==> config.mk <==
export PLATFORM = ihp-sg13g2
export DESIGN_NAME = readout_arbiter
export DESIGN_NICKNAME = d
export VERILOG_FILES = /design/src/rtl/readout_arbiter.sv
export SDC_FILE = /design/constraint.sdc
export NUM_CORES = 1
export LEC_CHECK = 0
export ABC_AREA = 1
export BUFFER_PORTS_ARGS = -buffer_cell sg13g2_buf_4
export CORE_AREA = 20 20 83 86
export DETAILED_ROUTE_END_ITERATION = 6
export DIE_AREA = 0 0 103 106
export GPL_TIMING_DRIVEN = 0
export HOLD_SLACK_MARGIN = 0.06
export PLACE_DENSITY = 0.73
export SKIP_CTS_REPAIR_TIMING = 1
export SYNTH_ARGS = -nofsm -noshare
export SYNTH_HDL_FRONTEND = slang
export SYNTH_SLANG_ARGS = --single-unit
==> constraint.sdc <==
create_clock -name clk -period 1.1 [get_ports clk]
set_clock_uncertainty 0.2 [all_clocks]
set_input_delay 0.11 -clock clk [delete_from_list [all_inputs] [get_ports clk]]
set_output_delay 0.11 -clock clk [all_outputs]
set_load 0.05 [all_outputs]
==> src/rtl/readout_arbiter.sv <==
// -----------------------------------------------------------------------------
// readout_arbiter
//
// Round-robin scheduler that shares the single serial readout link between
// N_REQ channel readout paths (one memory/PISO readout chain per channel).
// For every grant the block emits a framing header, which is a start bit
// followed by the channel ID MSB first. It then forwards the granted
// requester's serial bitstream to the link until that requester pulses done.
// Each frame is followed by one GAP cycle and one IDLE cycle.
// Arbitration happens only in IDLE.
//
// Optional build macro:
//   WATCHDOG_EN - adds a PAYLOAD watchdog. A frame whose requester does not
//                 pulse done within TIMEOUT payload cycles is aborted through
//                 GAP, and timeout_err pulses for that GAP cycle. Without the
//                 macro, no counter is built, timeout_err is tied low, and a
//                 payload lasts until done.
//
// Parameters:
//   N_REQ   - number of requesters (2..16)
//   ID_W    - channel ID width in the header (2**ID_W >= N_REQ)
//   TIMEOUT - watchdog limit in payload cycles (WATCHDOG_EN only)
//   TO_W    - watchdog counter width (2**TO_W > TIMEOUT)
//
// Ports:
//   clk          in   serial readout clock
//   reset        in   asynchronous, active-high reset
//   req          in   level request per channel, held while data is pending
//   done         in   one-cycle pulse from the granted requester; last bit
//   ser_in       in   serial data bit from each requester's output mux
//   grant        out  one-hot grant, high only in PAYLOAD
//   grant_id     out  index of the current/last granted channel
//   serial_out   out  shared serial link (combinational from ser_in in PAYLOAD)
//   sending      out  high during HEADER and PAYLOAD
//   frame_start  out  one-cycle pulse on the first HEADER cycle
//   timeout_err  out  one-cycle pulse on watchdog abort
// -----------------------------------------------------------------------------
module readout_arbiter #(
    parameter int N_REQ   = 4,
    parameter int ID_W    = 2,
    parameter int TIMEOUT = 1024,
    parameter int TO_W    = 11
) (
    input  logic             clk,
    input  logic             reset,
    input  logic [N_REQ-1:0] req,
    input  logic [N_REQ-1:0] done,
    input  logic [N_REQ-1:0] ser_in,
    output logic [N_REQ-1:0] grant,
    output logic [ID_W-1:0]  grant_id,
    output logic             serial_out,
    output logic             sending,
    output logic             frame_start,
    output logic             timeout_err
);

    // Width of the header bit counter. It counts 0..ID_W.
    localparam int CNT_W = $clog2(ID_W + 1);

    localparam logic [CNT_W-1:0] HDR_LAST = CNT_W'(ID_W);
    localparam logic [CNT_W-1:0] CNT_ONE  = CNT_W'(1);
    localparam logic [ID_W-1:0]  LAST_ID  = ID_W'(N_REQ - 1);
    localparam logic [ID_W-1:0]  ID_ONE   = ID_W'(1);
    localparam logic [N_REQ-1:0] REQ_ONE  = N_REQ'(1);

    // A configuration that cannot be built correctly elaborates the marker
    // block below, so it shows up in the hierarchy.
    localparam bit CFG_OK = ((2 ** ID_W) >= N_REQ) && ((2 ** TO_W) > TIMEOUT)
                            && (N_REQ >= 2) && (TIMEOUT >= 1);

    if (!CFG_OK) begin : g_cfg_invalid
    end

    typedef enum logic [1:0] {
        ST_IDLE    = 2'd0,
        ST_HEADER  = 2'd1,
        ST_PAYLOAD = 2'd2,
        ST_GAP     = 2'd3
    } state_t;

    state_t           state_r;
    logic [ID_W-1:0]  ptr_r;
    logic [ID_W-1:0]  grant_id_r;
    logic [CNT_W-1:0] bit_cnt_r;
    logic [ID_W:0]    hdr_sr_r;
    logic [N_REQ-1:0] grant_r;
    logic             sending_r;
    logic             frame_start_r;

    logic [N_REQ-1:0] ptr_mask_s;
    logic [N_REQ-1:0] hi_req_s;
    logic [ID_W-1:0]  winner_s;
    logic             req_any_s;
    logic             done_hit_s;

`ifdef WATCHDOG_EN
    localparam logic [TO_W-1:0] TO_LAST = TO_W'(TIMEOUT - 1);
    localparam logic [TO_W-1:0] TO_ONE  = TO_W'(1);

    logic [TO_W-1:0] to_cnt_r;
    logic            timeout_err_r;
`endif

    // Index of the lowest set bit of vec. Returns 0 for an empty vector.
    function automatic logic [ID_W-1:0] lowest_set(input logic [N_REQ-1:0] vec);
        logic [ID_W-1:0] id;
        id = '0;
        for (int j = N_REQ - 1; j >= 0; j--) begin
            id = vec[j] ? ID_W'(j) : id;
        end
        return id;
    endfunction

    // Round-robin search: lowest requester at or above ptr, else wrap to lowest
    // overall. Masking by ptr avoids a modulo, so non-power-of-2 N_REQ works.
    assign ptr_mask_s = ~((REQ_ONE << ptr_r) - REQ_ONE);
    assign hi_req_s   = req & ptr_mask_s;
    assign req_any_s  = |req;
    assign winner_s   = (|hi_req_s) ? lowest_set(hi_req_s) : lowest_set(req);

    // Only the granted line's done counts; done on other lines is ignored.
    assign done_hit_s = done[grant_id_r];

    // Main FSM: state, header shift, round-robin pointer and registered outputs.
    always_ff @(posedge clk or posedge reset) begin
        if (reset) begin
            state_r       <= ST_IDLE;
            ptr_r         <= '0;
            grant_id_r    <= '0;
            bit_cnt_r     <= '0;
            hdr_sr_r      <= '0;
            grant_r       <= '0;
            sending_r     <= 1'b0;
            frame_start_r <= 1'b0;
`ifdef WATCHDOG_EN
            to_cnt_r      <= '0;
            timeout_err_r <= 1'b0;
`endif
        end else begin
            frame_start_r <= 1'b0;
`ifdef WATCHDOG_EN
            timeout_err_r <= 1'b0;
`endif
            case (state_r)
                ST_IDLE: begin
                    if (req_any_s) begin
                        grant_id_r    <= winner_s;
                        hdr_sr_r      <= {1'b1, winner_s};
                        bit_cnt_r     <= '0;
                        sending_r     <= 1'b1;
                        frame_start_r <= 1'b1;
                        state_r       <= ST_HEADER;
                    end else begin
                        state_r       <= ST_IDLE;
                    end
                end

                ST_HEADER: begin
                    // Zero-fill, so the shifter is empty once the header ends.
                    hdr_sr_r <= {hdr_sr_r[ID_W-1:0], 1'b0};
                    if (bit_cnt_r == HDR_LAST) begin
                        grant_r <= REQ_ONE << grant_id_r;
`ifdef WATCHDOG_EN
                        to_cnt_r <= '0;
`endif
                        state_r <= ST_PAYLOAD;
                    end else begin
                        bit_cnt_r <= bit_cnt_r + CNT_ONE;
                    end
                end

                ST_PAYLOAD: begin
                    if (done_hit_s) begin
                        grant_r   <= '0;
                        sending_r <= 1'b0;
                        state_r   <= ST_GAP;
`ifdef WATCHDOG_EN
                    end else if (to_cnt_r == TO_LAST) begin
                        grant_r       <= '0;
                        sending_r     <= 1'b0;
                        timeout_err_r <= 1'b1;
                        state_r       <= ST_GAP;
                    end else begin
                        to_cnt_r <= to_cnt_r + TO_ONE;
                    end
`else
                    end else begin
                        state_r <= ST_PAYLOAD;
                    end
`endif
                end

                ST_GAP: begin
                    // The channel after the one just served gets first priority.
                    ptr_r   <= (grant_id_r == LAST_ID) ? '0 : grant_id_r + ID_ONE;
                    state_r <= ST_IDLE;
                end

                default: begin
                    grant_r   <= '0;
                    sending_r <= 1'b0;
                    state_r   <= ST_IDLE;
                end
            endcase
        end
    end

    // Link mux. Header bits come from the shifter and payload bits pass
    // straight from the granted ser_in. The link is low in IDLE and GAP.
    always_comb begin
        serial_out = 1'b0;
        case (state_r)
            ST_HEADER:  serial_out = hdr_sr_r[ID_W];
            ST_PAYLOAD: serial_out = ser_in[grant_id_r];
            default:    serial_out = 1'b0;
        endcase
    end

    assign grant       = grant_r;
    assign grant_id    = grant_id_r;
    assign sending     = sending_r;
    assign frame_start = frame_start_r;

`ifdef WATCHDOG_EN
    assign timeout_err = timeout_err_r;
`else
    assign timeout_err = 1'b0;
`endif

endmodule

After elaboration in Yosys (flattened, before gate mapping)
Index checks and enable logic that the tools add are counted.
Word-level totals
  flip-flop bits (word level): 17
  input bits: 14
  logic and storage cells: 68
Operators by class
  add/sub/neg operators: 3
  $lt $le $gt $ge: 1
  eq/ne operators: 9
  shift operators: 2
  muxes and demuxes: 32
  bitwise operators: 2
  reductions and logical operators: 11
Operators with widths (number)
  2-bit two-way mux: 13
  3-bit AND reduction: 3
  2-bit equality test (second input constant): 4
  1-bit two-way mux: 8
  4-bit two-way mux: 2
  2-bit inequality test (second input constant): 4
  2-bit case mux with 4 select lines: 1
  4-bit case mux with 2 select lines: 1
  4-bit OR reduction: 2
  1-bit by 2-bit << shifter with 4-bit output (first input constant): 2
  3-bit case mux with 2 select lines: 1
  2-bit nonzero test: 3
  2-bit by 1-bit adder with 2-bit output (second input constant): 2
  4-bit AND: 1
  1-bit binary-select mux with 2-bit select: 2
  4-bit NOT: 1
  1-bit case mux with 2 select lines: 2
  2-bit case mux with 2 select lines: 1
  2-bit AND reduction: 2
  4-bit by 1-bit subtractor with 4-bit output (second input constant): 1
  2-bit by 3-bit < comparator with 1-bit output (second input constant): 1
  3-bit two-way mux: 1
  2-bit by 1-bit equality test with 1-bit output (second input constant): 1
  2-bit logical NOT: 1

Longest topological paths before layout
Gate-level depths: netlist of run 1.
  depth after elaboration: 11
  depth in mapped cells: 10

Worst setup path before layout of run 1
No wires, ideal clock.
  path kind: flip-flop to output port
  start: reg grant_id_r[0], in the netlist grant_id[0]
  end: out serial_out
  arrival time: 0.930 ns
  slack: -0.140 ns
  cell stages (with the launch flop): 7
  path through: dfrbpq_1 -> buf_8 -> inv_1 -> nand3_1 -> nand4_1 -> nand2_1 -> o21ai_1
On the way
  longest elaborated chain between the ends: 3
RTL lines
  start, declared: line 83  | logic [ID_W-1:0] grant_id_r;
  start signal, assigned: line 147  | grant_id_r <= winner_s;
  1-bit binary-select mux with 2-bit select: line 214  | ST_PAYLOAD: serial_out = ser_in[grant_id_r];
  1-bit two-way mux (not written as such): line 214
  1-bit case mux with 2 select lines: line 212  | case (state_r)
  end, declared: line 51  | output logic serial_out,
No other way between the ends. The select of a mux whose other input is x is not followed.

Final worst setup path of run 1
Same ends and word-level chain as after synthesis.

==> impl_metrics.ini, run 1 <==
[place]
dpl.hpwl_mm = 2.61
io_buffer_count = 22
dpl_cell_area_um2 = 1990
gp_congestion = 0.500

[route]
vias = 899
drc = 0
drt-initial-drc-count = 40
metal2_length_mm = 2.04
routedWlPerCell_um = 21.1
routed_wirelength_mm = 3.61
ant_nets = 0
wl_metal3_mm = 1.43
metal4_length_um = 127
dr.pass1.iters = 4
vias_per_cell = 5.26

[timing]
worst_slack_ns = -0.132
slew_viol_final = 0
tightest_slew_ns = 0.223
fmax_mhz = 812
layout_min_cycle_time_ns = 1.23
fin_crit_sh_pct = 112
setup_tns_ns = -0.605
finalHoldViolCount = 0
holdWs_ns = 0.0521
slew_headroom_pct = 91.1
rsz0062_at_grt = yes
drv_fanout = 0
finalSetupViolations = 7

[clocking]
clkTransAtPathRegs_ns = 0.06
cts_tree = built
root_buffer = buf_2
numCtsBuffers = 5
cts_max_level = 2
clock_latency_ns = 0.19
clk_path_buf_depth = 2
clock_sinks = 17

[synthesis]
yosysTopAreaCell = dfrbpq_1
synthDistinctLibCells = 19
ys_ff_latch = 17
yosys_warnings = 1
syn_inst = 119
syn_area_per_cell_um2 = 13.8
yosys.area.top_type_share_pct = 50.6
syn_area_um2 = 1650
ys_seq_area_share_pct = 50.6
syn_nets = 133
synth_area_leaders = dfrbpq_1 51%, nand2_1 13%, nand3_1 6.6%, nor2_1 5.7%, inv_1 5.6%

[floorplanning]
nWellTaps = 0
die_h_um = 106
num_rows = 16
core_um2 = 3770
die_w_um = 103
io_pins = 24
start_util_pct = 43.6
die-area_um2 = 10900

[power_and_ir_drop]
switchingPower_mw = 0.998
power.total_mw = 2.82
vdd_drop_max_uv = 8380
seqPwrFrac_pct = 47.5
clockPowerShare_pct = 8.8
power_density_nw_per_um2 = 1240
combPwrFrac_pct = 43.7
p_leak_nw = 107
swShare_pct = 35.4
p_int_mw = 1.82

[outcome]
violations = negative setup slack
status = finished with violations

[critical_path]
start_kind = flip-flop
path_max_fanout = 7
critPathMaxStageDelay_ns = 0.21
worstPathRequired_ns = 0.79
crit_chain = buf_16 > nor2_2 > nand2_1 > nand4_1 > nand2_1 > o21ai_1 > buf_4
endpoint_kind = output port
cpMaxStageDelayCell = dfrbpq_2
path_class = reg -> out
path_common_cell = nand2_1
cp.arrival_ns = 0.92

[global_routing]
grt_overflow_total = 0
antenna_found_initial = 0
grt_max_degree = 9
grt_pass1_vias = 850
grt_usage_pct = 4.68
grt_pass1_wl_mm = 5.34

[final_layout]
stdcell_area_um2 = 2270
fillerInstances = 211
diodes = 0
nNetsFinal = 184
synthToLayoutAreaGrowth_pct = 38.1
layout-drive-gt1-share_pct = 22.8

[min_path]
hold_class = in -> reg

[job]
drv_cap = 0
-- worst max-delay path, delay by kind of cell, from the launching register on --
family	cells	cell delay, ns
AO/OA/AOI/OAI	1	0.06
buffers and inverters	2	0.23
flip-flops	1	0.21
AND/OR/NAND/NOR	4	0.23
-- power by group through the flow --
stage	clock, mW	combinational (mW)	sequential (mW)
6_report	0.248	1.23	1.34
5_1_grt	0.285	1.35	1.35
4_1_cts	0.253	1.09	1.34
3_5_place_dp	0	1.08	1.35
3_3_place_gp	0	1.05	1.34
2_1_floorplan	0	0.576	1.50
-- synth_stat cells, drive strengths merged --
cell,count
inv,18
nor3,2
a21o,1
buf,2
dfrbpq,17
tielo,1
o21ai,6
nor2,14
a21oi,5
a22oi,2
nand2,32
nand2b,2
nand4,1
nand3,12
nor2b,4
-- placed cells by master (no fill, tap or decap) --
cell type	count
a21o_1	1
a21oi_1	5
a22oi_1	2
buf_1	17
buf_16	1
buf_2	6
buf_4	22
dfrbpq_1	15
dfrbpq_2	2
dlygate4sd3_1	5
inv_1	18
inv_2	1
inv_4	2
nand2_1	30
nand2_2	2
nand2b_1	2
nand3_1	12
nand4_1	1
nor2_1	11
nor2_2	3
nor2b_1	4
nor3_1	2
o21ai_1	6
tielo	1
-- per-layer routing --
| layer | vias to the layer above | global-route usage [%] | part of all wire (%) |
|---|---|---|---|
| Metal3 | 27 | 6.91 | 40 |
| Metal4 | 2 | 0 | 3.5 |
| Metal5 | - | 0 | 0.17 |
| Metal2 | 380 | 12.7 | 57 |
| Metal1 | 490 | - | - |
-- final cells by class --
type,count,area [um^2],area share [%]
clock buffer,5,45.4,2.00
tie,1,7.26,0.319
sequential,17,836,36.8
multi-input combinational,81,679,29.8
timing repair buffer,45,572,25.1
inverter,18,111,4.87
buffer,1,7.26,0.319
clock inverter,3,16.3,0.718
-- registers in the layout, summed over array words and instances (netlist names) --
signal / count
bit_cnt_r: 2
ptr_r: 2
hdr_sr_r: 3
frame_start: 1
sending: 1
grant: 4
state_r: 2
grant_id: 2
-- metrics by stage --
| step | instances | worst slack (ns) | util, % |
|---|---|---|---|
| floorplan | 119 | -0.0317 | - |
| global placement | 141 | -0.0453 | 52.3 |
| detailed placement | 144 | -0.226 | 52.8 |
| CTS | 152 | -0.317 | 54.5 |
| global route | 171 | -0.244 | 60.2 |
| finish | 171 | -0.132 | 60.2 |
-- final timing paths --
path | startpoint | end | slack, ns | cells past startpoint
setup / recovery | grant_id[0] | serial_out | -0.13 | 7
hold / removal | req[1] | grant_id[1] | 0.05 | 6
setup reg to reg | grant_id[0] | sending | -0.11 | 9
hold reg to reg | grant[1] | grant[1] | 0.11 | 2
max in group asynchronous | reset | bit_cnt_r[1] | 0.23 | 4
min in group asynchronous | reset | grant_id[1] | 0.18 | 3
-- cell families after synthesis --
kind of cell	count (synthesis)	share of synthesized area [%]
and+or+nand+nor	67	32.6
other	1	0.441
buffers and inverters	20	8.16
AOI/OAI and AO/OA	14	8.15
DFF	17	50.6
Power figures use the tool's default switching activity.
==> inputs of run 2 (changes only) <==
--- a/config.mk
+++ b/config.mk
@@ -7,9 +7,9 @@
 export LEC_CHECK = 0
 export ABC_AREA = 1
 export BUFFER_PORTS_ARGS = -buffer_cell sg13g2_buf_4
-export CORE_AREA = 20 20 83 86
+export CORE_AREA = 18 18 81 84
 export DETAILED_ROUTE_END_ITERATION = 6
-export DIE_AREA = 0 0 103 106
+export DIE_AREA = 0 0 99 102
 export GPL_TIMING_DRIVEN = 0
 export HOLD_SLACK_MARGIN = 0.06
 export PLACE_DENSITY = 0.73
==> constraint.sdc (replaced) <==
create_clock -name clk -period 1.3 [get_ports clk]
set_clock_uncertainty 0.2 [all_clocks]
set_input_delay 0.13 -clock clk [delete_from_list [all_inputs] [get_ports clk]]
set_output_delay 0.13 -clock clk [all_outputs]
set_load 0.05 [all_outputs]
==> run 2 against run 1 <==
Effect of this change: the flow now finishes without violations; sequential power fell by 15%; combinational power fell by 20%; non-clock buffer count fell by 12; die area fell by 7.5%; final cell count fell by 7.0%; wire length fell by 12%; critical path depth did not move; worst hold slack got worse by 0.011 ns; sequential share of layout area rose by 1.9 points; first-iteration DRC count rose by 78%; final area fell by 4.8%; critical path type unchanged; critical endpoint unchanged; highest routed layer is now Metal4.
==> impl_metrics.ini, run 2 (synthesis results as in run 1) <==
[outcome]
status = finished, final reports clean

[power_and_ir_drop]
p_leak_nw = 130
power_density_nw_per_um2 = 1070
vdd_drop_max_uv = 10200
power.total_mw = 2.32

[route]
drc = 0
dr.pass1.iters = 6
routed_wirelength_mm = 3.19
drt-initial-drc-count = 71
routedWlPerCell_um = 20.1
vias = 868
ant_nets = 0
vias_per_cell = 5.46

[timing]
layout_min_cycle_time_ns = 1.26
slew_viol_final = 0
tightest_slew_ns = 0.216
finalHoldViolCount = 0
fmax_mhz = 792
fin_crit_sh_pct = 97.1
slew_headroom_pct = 91.4
drv_fanout = 0
rsz0062_at_grt = yes
finalSetupViolations = 0

[clocking]
clock_sinks = 17
clock_latency_ns = 0.19
cts_max_level = 2
clkTransAtPathRegs_ns = 0.06
cts_tree = built
clk_path_buf_depth = 2
root_buffer = buf_2
numCtsBuffers = 5

[global_routing]
grt_usage_pct = 4.71
grt_pass1_vias = 829
grt_max_degree = 9
grt_overflow_total = 0
antenna_found_initial = 0
grt_pass1_wl_mm = 5.12

[floorplanning]
num_rows = 17
die_w_um = 99
start_util_pct = 41.0
io_pins = 24
die_h_um = 102
nWellTaps = 0
die-area_um2 = 10100
core_um2 = 4010

[critical_path]
start_kind = flip-flop
path_max_fanout = 8
cp-startpoint = grant_id[0]
worstPathRequired_ns = 0.97
cp.arrival_ns = 0.93
endpoint_kind = output port
path_class = reg -> out
setup.worst_path.end = serial_out
rr_startpoint = grant_id[0]
r2r_cells = 9
r2r_end = grant[3]
r2r_slack_ns = 0.11

[job]
drv_cap = 0

[place]
gp_congestion = 0.477
io_buffer_count = 22
dpl_cell_area_um2 = 1990
dpl.hpwl_mm = 2.48

[final_layout]
synthToLayoutAreaGrowth_pct = 31.5
layout-drive-gt1-share_pct = 24.5
diodes = 0
stdcell_area_um2 = 2160
nNetsFinal = 172
final_cell_mix = 30 x nand2_1, 23 x buf_4, 18 x inv_1
fillerInstances = 228
final_common_cell = nand2_1
largest_reg_flops = 4

[min_path]
hold_class = in -> reg
## run 2: cell types whose count changed in the layout (fill, tap and decap cells not counted), sizes merged
cell,before,now
buf,46,37
dlygate4sd3,5,2
## run 2: how the worst min path moves through the flow
stage,from,end,slack (ns),depth (start not counted)
floorplan,hdr_sr_r[0],hdr_sr_r[0],0.07,2
global placement,hdr_sr_r[1],hdr_sr_r[2],0.08,2
detailed placement,grant[2],grant[2],0.1,2
CTS,reset,ptr_r[0],-0.003,2
global route,req[2],grant_id[1],0.07,5
finish,req[2],grant_id[1],0.04,5
## run 2: critical path, cell delays in order, from the launching register on
cell and delay [ns]:
dfrbpq_2 0.22, buf_16 0.09, nor2_2 0.05, nand2_1 0.05, nand4_1 0.05, nand2_1 0.07, o21ai_1 0.06, buf_4 0.15
## run 2: layout make-up
class / count / area, um^2 / area share, %
tie cells: 1 / 7.26 / 0.335
plain buffers: 1 / 7.26 / 0.335
clock inverters: 3 / 16.3 / 0.754
repair buffers: 33 / 463 / 21.4
flip-flops and latches: 17 / 836 / 38.6
multi-input cells: 81 / 679 / 31.3
inverters: 18 / 111 / 5.11
clock buffers: 5 / 45.4 / 2.10
## run 2: per-stage QoR
stage	util [%]	setup WS (ns)	cells	hold WS [ns]	TNS [ns]
6_report	54.0	0.0380	159	0.0407	0
5_1_grt	54.0	-0.0435	159	0.0731	-0.0484
4_1_cts	51.1	-0.166	152	-0.00283	-0.444
3_5_place_dp	49.5	-0.0334	144	0.0958	-0.113
3_3_place_gp	49.0	0.150	141	0.0821	0
2_1_floorplan	-	0.0404	119	0.0725	0
## run 2: power breakdown
| part | switching (mW) | internal, mW |
|---|---|---|
| logic | 0.582 | 0.397 |
| clock network | 0.123 | 0.0834 |
| registers | 0.109 | 1.03 |
## run 2: per-layer routing
metal,wire length [um],global-route usage [%],vias to the layer above
Metal1,-,-,468
Metal2,1790,12.3,368
Metal3,1270,6.99,32
Metal4,131,0.141,0
Metal5,0,0,-
==> inputs of run 3 (changes only) <==
--- a/config.mk
+++ b/config.mk
@@ -7,9 +7,9 @@
 export LEC_CHECK = 0
 export ABC_AREA = 1
 export BUFFER_PORTS_ARGS = -buffer_cell sg13g2_buf_4
-export CORE_AREA = 18 18 81 84
+export CORE_AREA = 25 25 88 91
 export DETAILED_ROUTE_END_ITERATION = 6
-export DIE_AREA = 0 0 99 102
+export DIE_AREA = 0 0 113 116
 export GPL_TIMING_DRIVEN = 0
 export HOLD_SLACK_MARGIN = 0.06
 export PLACE_DENSITY = 0.73
==> run 3 against run 2 <==
Effect of this change: flip-flop and latch count unchanged; utilization down 0.18 points; clock power down 2%; sequential power about the same; critical path depth unchanged; first-iteration DRC count down 38%; combinational power down 0.5%; wire length up 3.7%; critical path type unchanged; critical endpoint unchanged; highest routed layer unchanged.
==> impl_metrics.ini, run 3 (synthesis results as in run 1) <==
[final_layout]
multiInputGateArea_um2 = 682
largest_reg_flops = 4
final_common_cell = nand2_1
stdcell_area_um2 = 2160
diodes = 0
nNetsFinal = 171
fillerInstances = 248
final_cell_mix = 29 x nand2_1, 22 x buf_4, 19 x inv_1
synthToLayoutAreaGrowth_pct = 31.1
final_core_util_pct = 53.8
seq_area_um2 = 836
layout-drive-gt1-share_pct = 24.1

[floorplanning]
start_util_pct = 41.0
num_rows = 17
io_pins = 24
core_um2 = 4010
die_h_um = 116
nWellTaps = 0
die-area_um2 = 13100
die_w_um = 113

[clocking]
numCtsBuffers = 5
cts_max_level = 2
clkTransAtPathRegs_ns = 0.05
cts_tree = built
clock_sinks = 17
clk_path_buf_depth = 2
clock_latency_ns = 0.19
root_buffer = buf_2

[critical_path]
worstPathRequired_ns = 0.97
crit_chain = buf_16 > nor2_2 > nand2_2 > nand4_1 > nand2_1 > o21ai_1 > buf_4
path_class = reg -> out
cp.arrival_ns = 0.95
cpMaxStageDelayCell = dfrbpq_2
critPathMaxStageDelay_ns = 0.22
path_delay_family = buffers and inverters
path_buf_inv = 2
path_max_fanout = 8
start_kind = flip-flop
endpoint_kind = output port

[outcome]
status = finished, final reports clean

[global_routing]
antenna_found_initial = 0
grt_usage_pct = 3.70
grt_overflow_total = 0
grt_pass1_wl_mm = 5.16
grt_max_degree = 9
grt_pass1_vias = 808

[route]
vias = 837
drt-initial-drc-count = 44
routed_wirelength_mm = 3.31
dr.pass1.iters = 4
vias_per_cell = 5.30
routedWlPerCell_um = 20.9
drc = 0
ant_nets = 0

[timing]
worst_slack_ns = 0.0226
rsz0062_at_grt = yes
finalSetupViolations = 0
fin_crit_sh_pct = 98.3
finalHoldViolCount = 0
setup_tns_ns = 0
drv_fanout = 0
tightest_slew_ns = 0.262
slew_headroom_pct = 89.6
layout_min_cycle_time_ns = 1.28
slew_viol_final = 0
fmax_mhz = 783

[place]
dpl.hpwl_mm = 2.62
dpl_cell_area_um2 = 1990
io_buffer_count = 22
gp_congestion = 0.497
pre_cts_slack_ns = -0.0442

[power_and_ir_drop]
clockPowerShare_pct = 8.7
seqPwrFrac_pct = 49.1
p_leak_nw = 127
power_density_nw_per_um2 = 1070
combPwrFrac_pct = 42.2
p_int_mw = 1.50
switchingPower_mw = 0.806
swShare_pct = 34.9
vdd_drop_max_uv = 15300

[min_path]
hold_class = in -> reg

[job]
drv_cap = 0
[run 3: cell count changes in the layout (fill, tap and decap cells not counted)]
cell	delta
buf_4	-1
nand2_2	+1
inv_1	+1
inv_4	-1
dlygate4sd3_1	+1
nand2_1	-1
buf_1	-1
[run 3: final cells by class]
cell class	instances	area share (%)
inverters	18	4.88
tie cells	1	0.336
plain buffers	1	0.336
clock inverters	3	0.757
repair buffers	32	21.2
multi-input cells	81	31.6
flip-flops and latches	17	38.8
clock buffers	5	2.10
[run 3: stage by stage]
step                hold slack (ns)  std cells  total power, mW
floorplan                    0.0725        119             1.75
global placement             0.0849        141             2.01
detailed placement           0.0965        144             2.04
CTS                         0.00148        152             2.25
global route                 0.0769        158             2.47
finish                       0.0635        158             2.31
[run 3: worst register-to-register path, delay by kind of cell, from the launching register on]
| family | cells | stage delay (ns) |
|---|---|---|
| and+or+nand+nor | 5 | 0.64 |
| DFF | 1 | 0.24 |
| buffers and inverters | 1 | 0.04 |
[run 3: per-layer routing]
layer   track usage [%]  share of wire [%]  wire (um)  vias to the layer above
Metal1                -                  -          -                      462
Metal2             9.46                 56       1860                      350
Metal3             5.71                 41       1350                       25
Metal4                0                2.9         96                        0
Metal5                0                  0          0                        -
[run 3: worst paths after layout]
kind / from / endpoint / slack, ns / cells after the start
min in group asynchronous: reset / grant_id[1] / 0.21 / 3
min reg2reg: hdr_sr_r[1] / hdr_sr_r[2] / 0.11 / 2
max reg2reg: state_r[0] / grant[1] / 0.08 / 6
max: grant_id[0] / serial_out / 0.02 / 7
max in group asynchronous: reset / bit_cnt_r[0] / 0.42 / 4
min: req[0] / grant_id[0] / 0.06 / 6
[run 3: power groups by stage]
stage               clock network [mW]  registers [mW]  logic, mW
floorplan                            0            1.26      0.484
global placement                     0            1.13      0.885
detailed placement                   0            1.13      0.907
CTS                              0.209            1.12      0.922
global route                     0.235            1.15       1.09
finish                           0.201            1.13      0.974
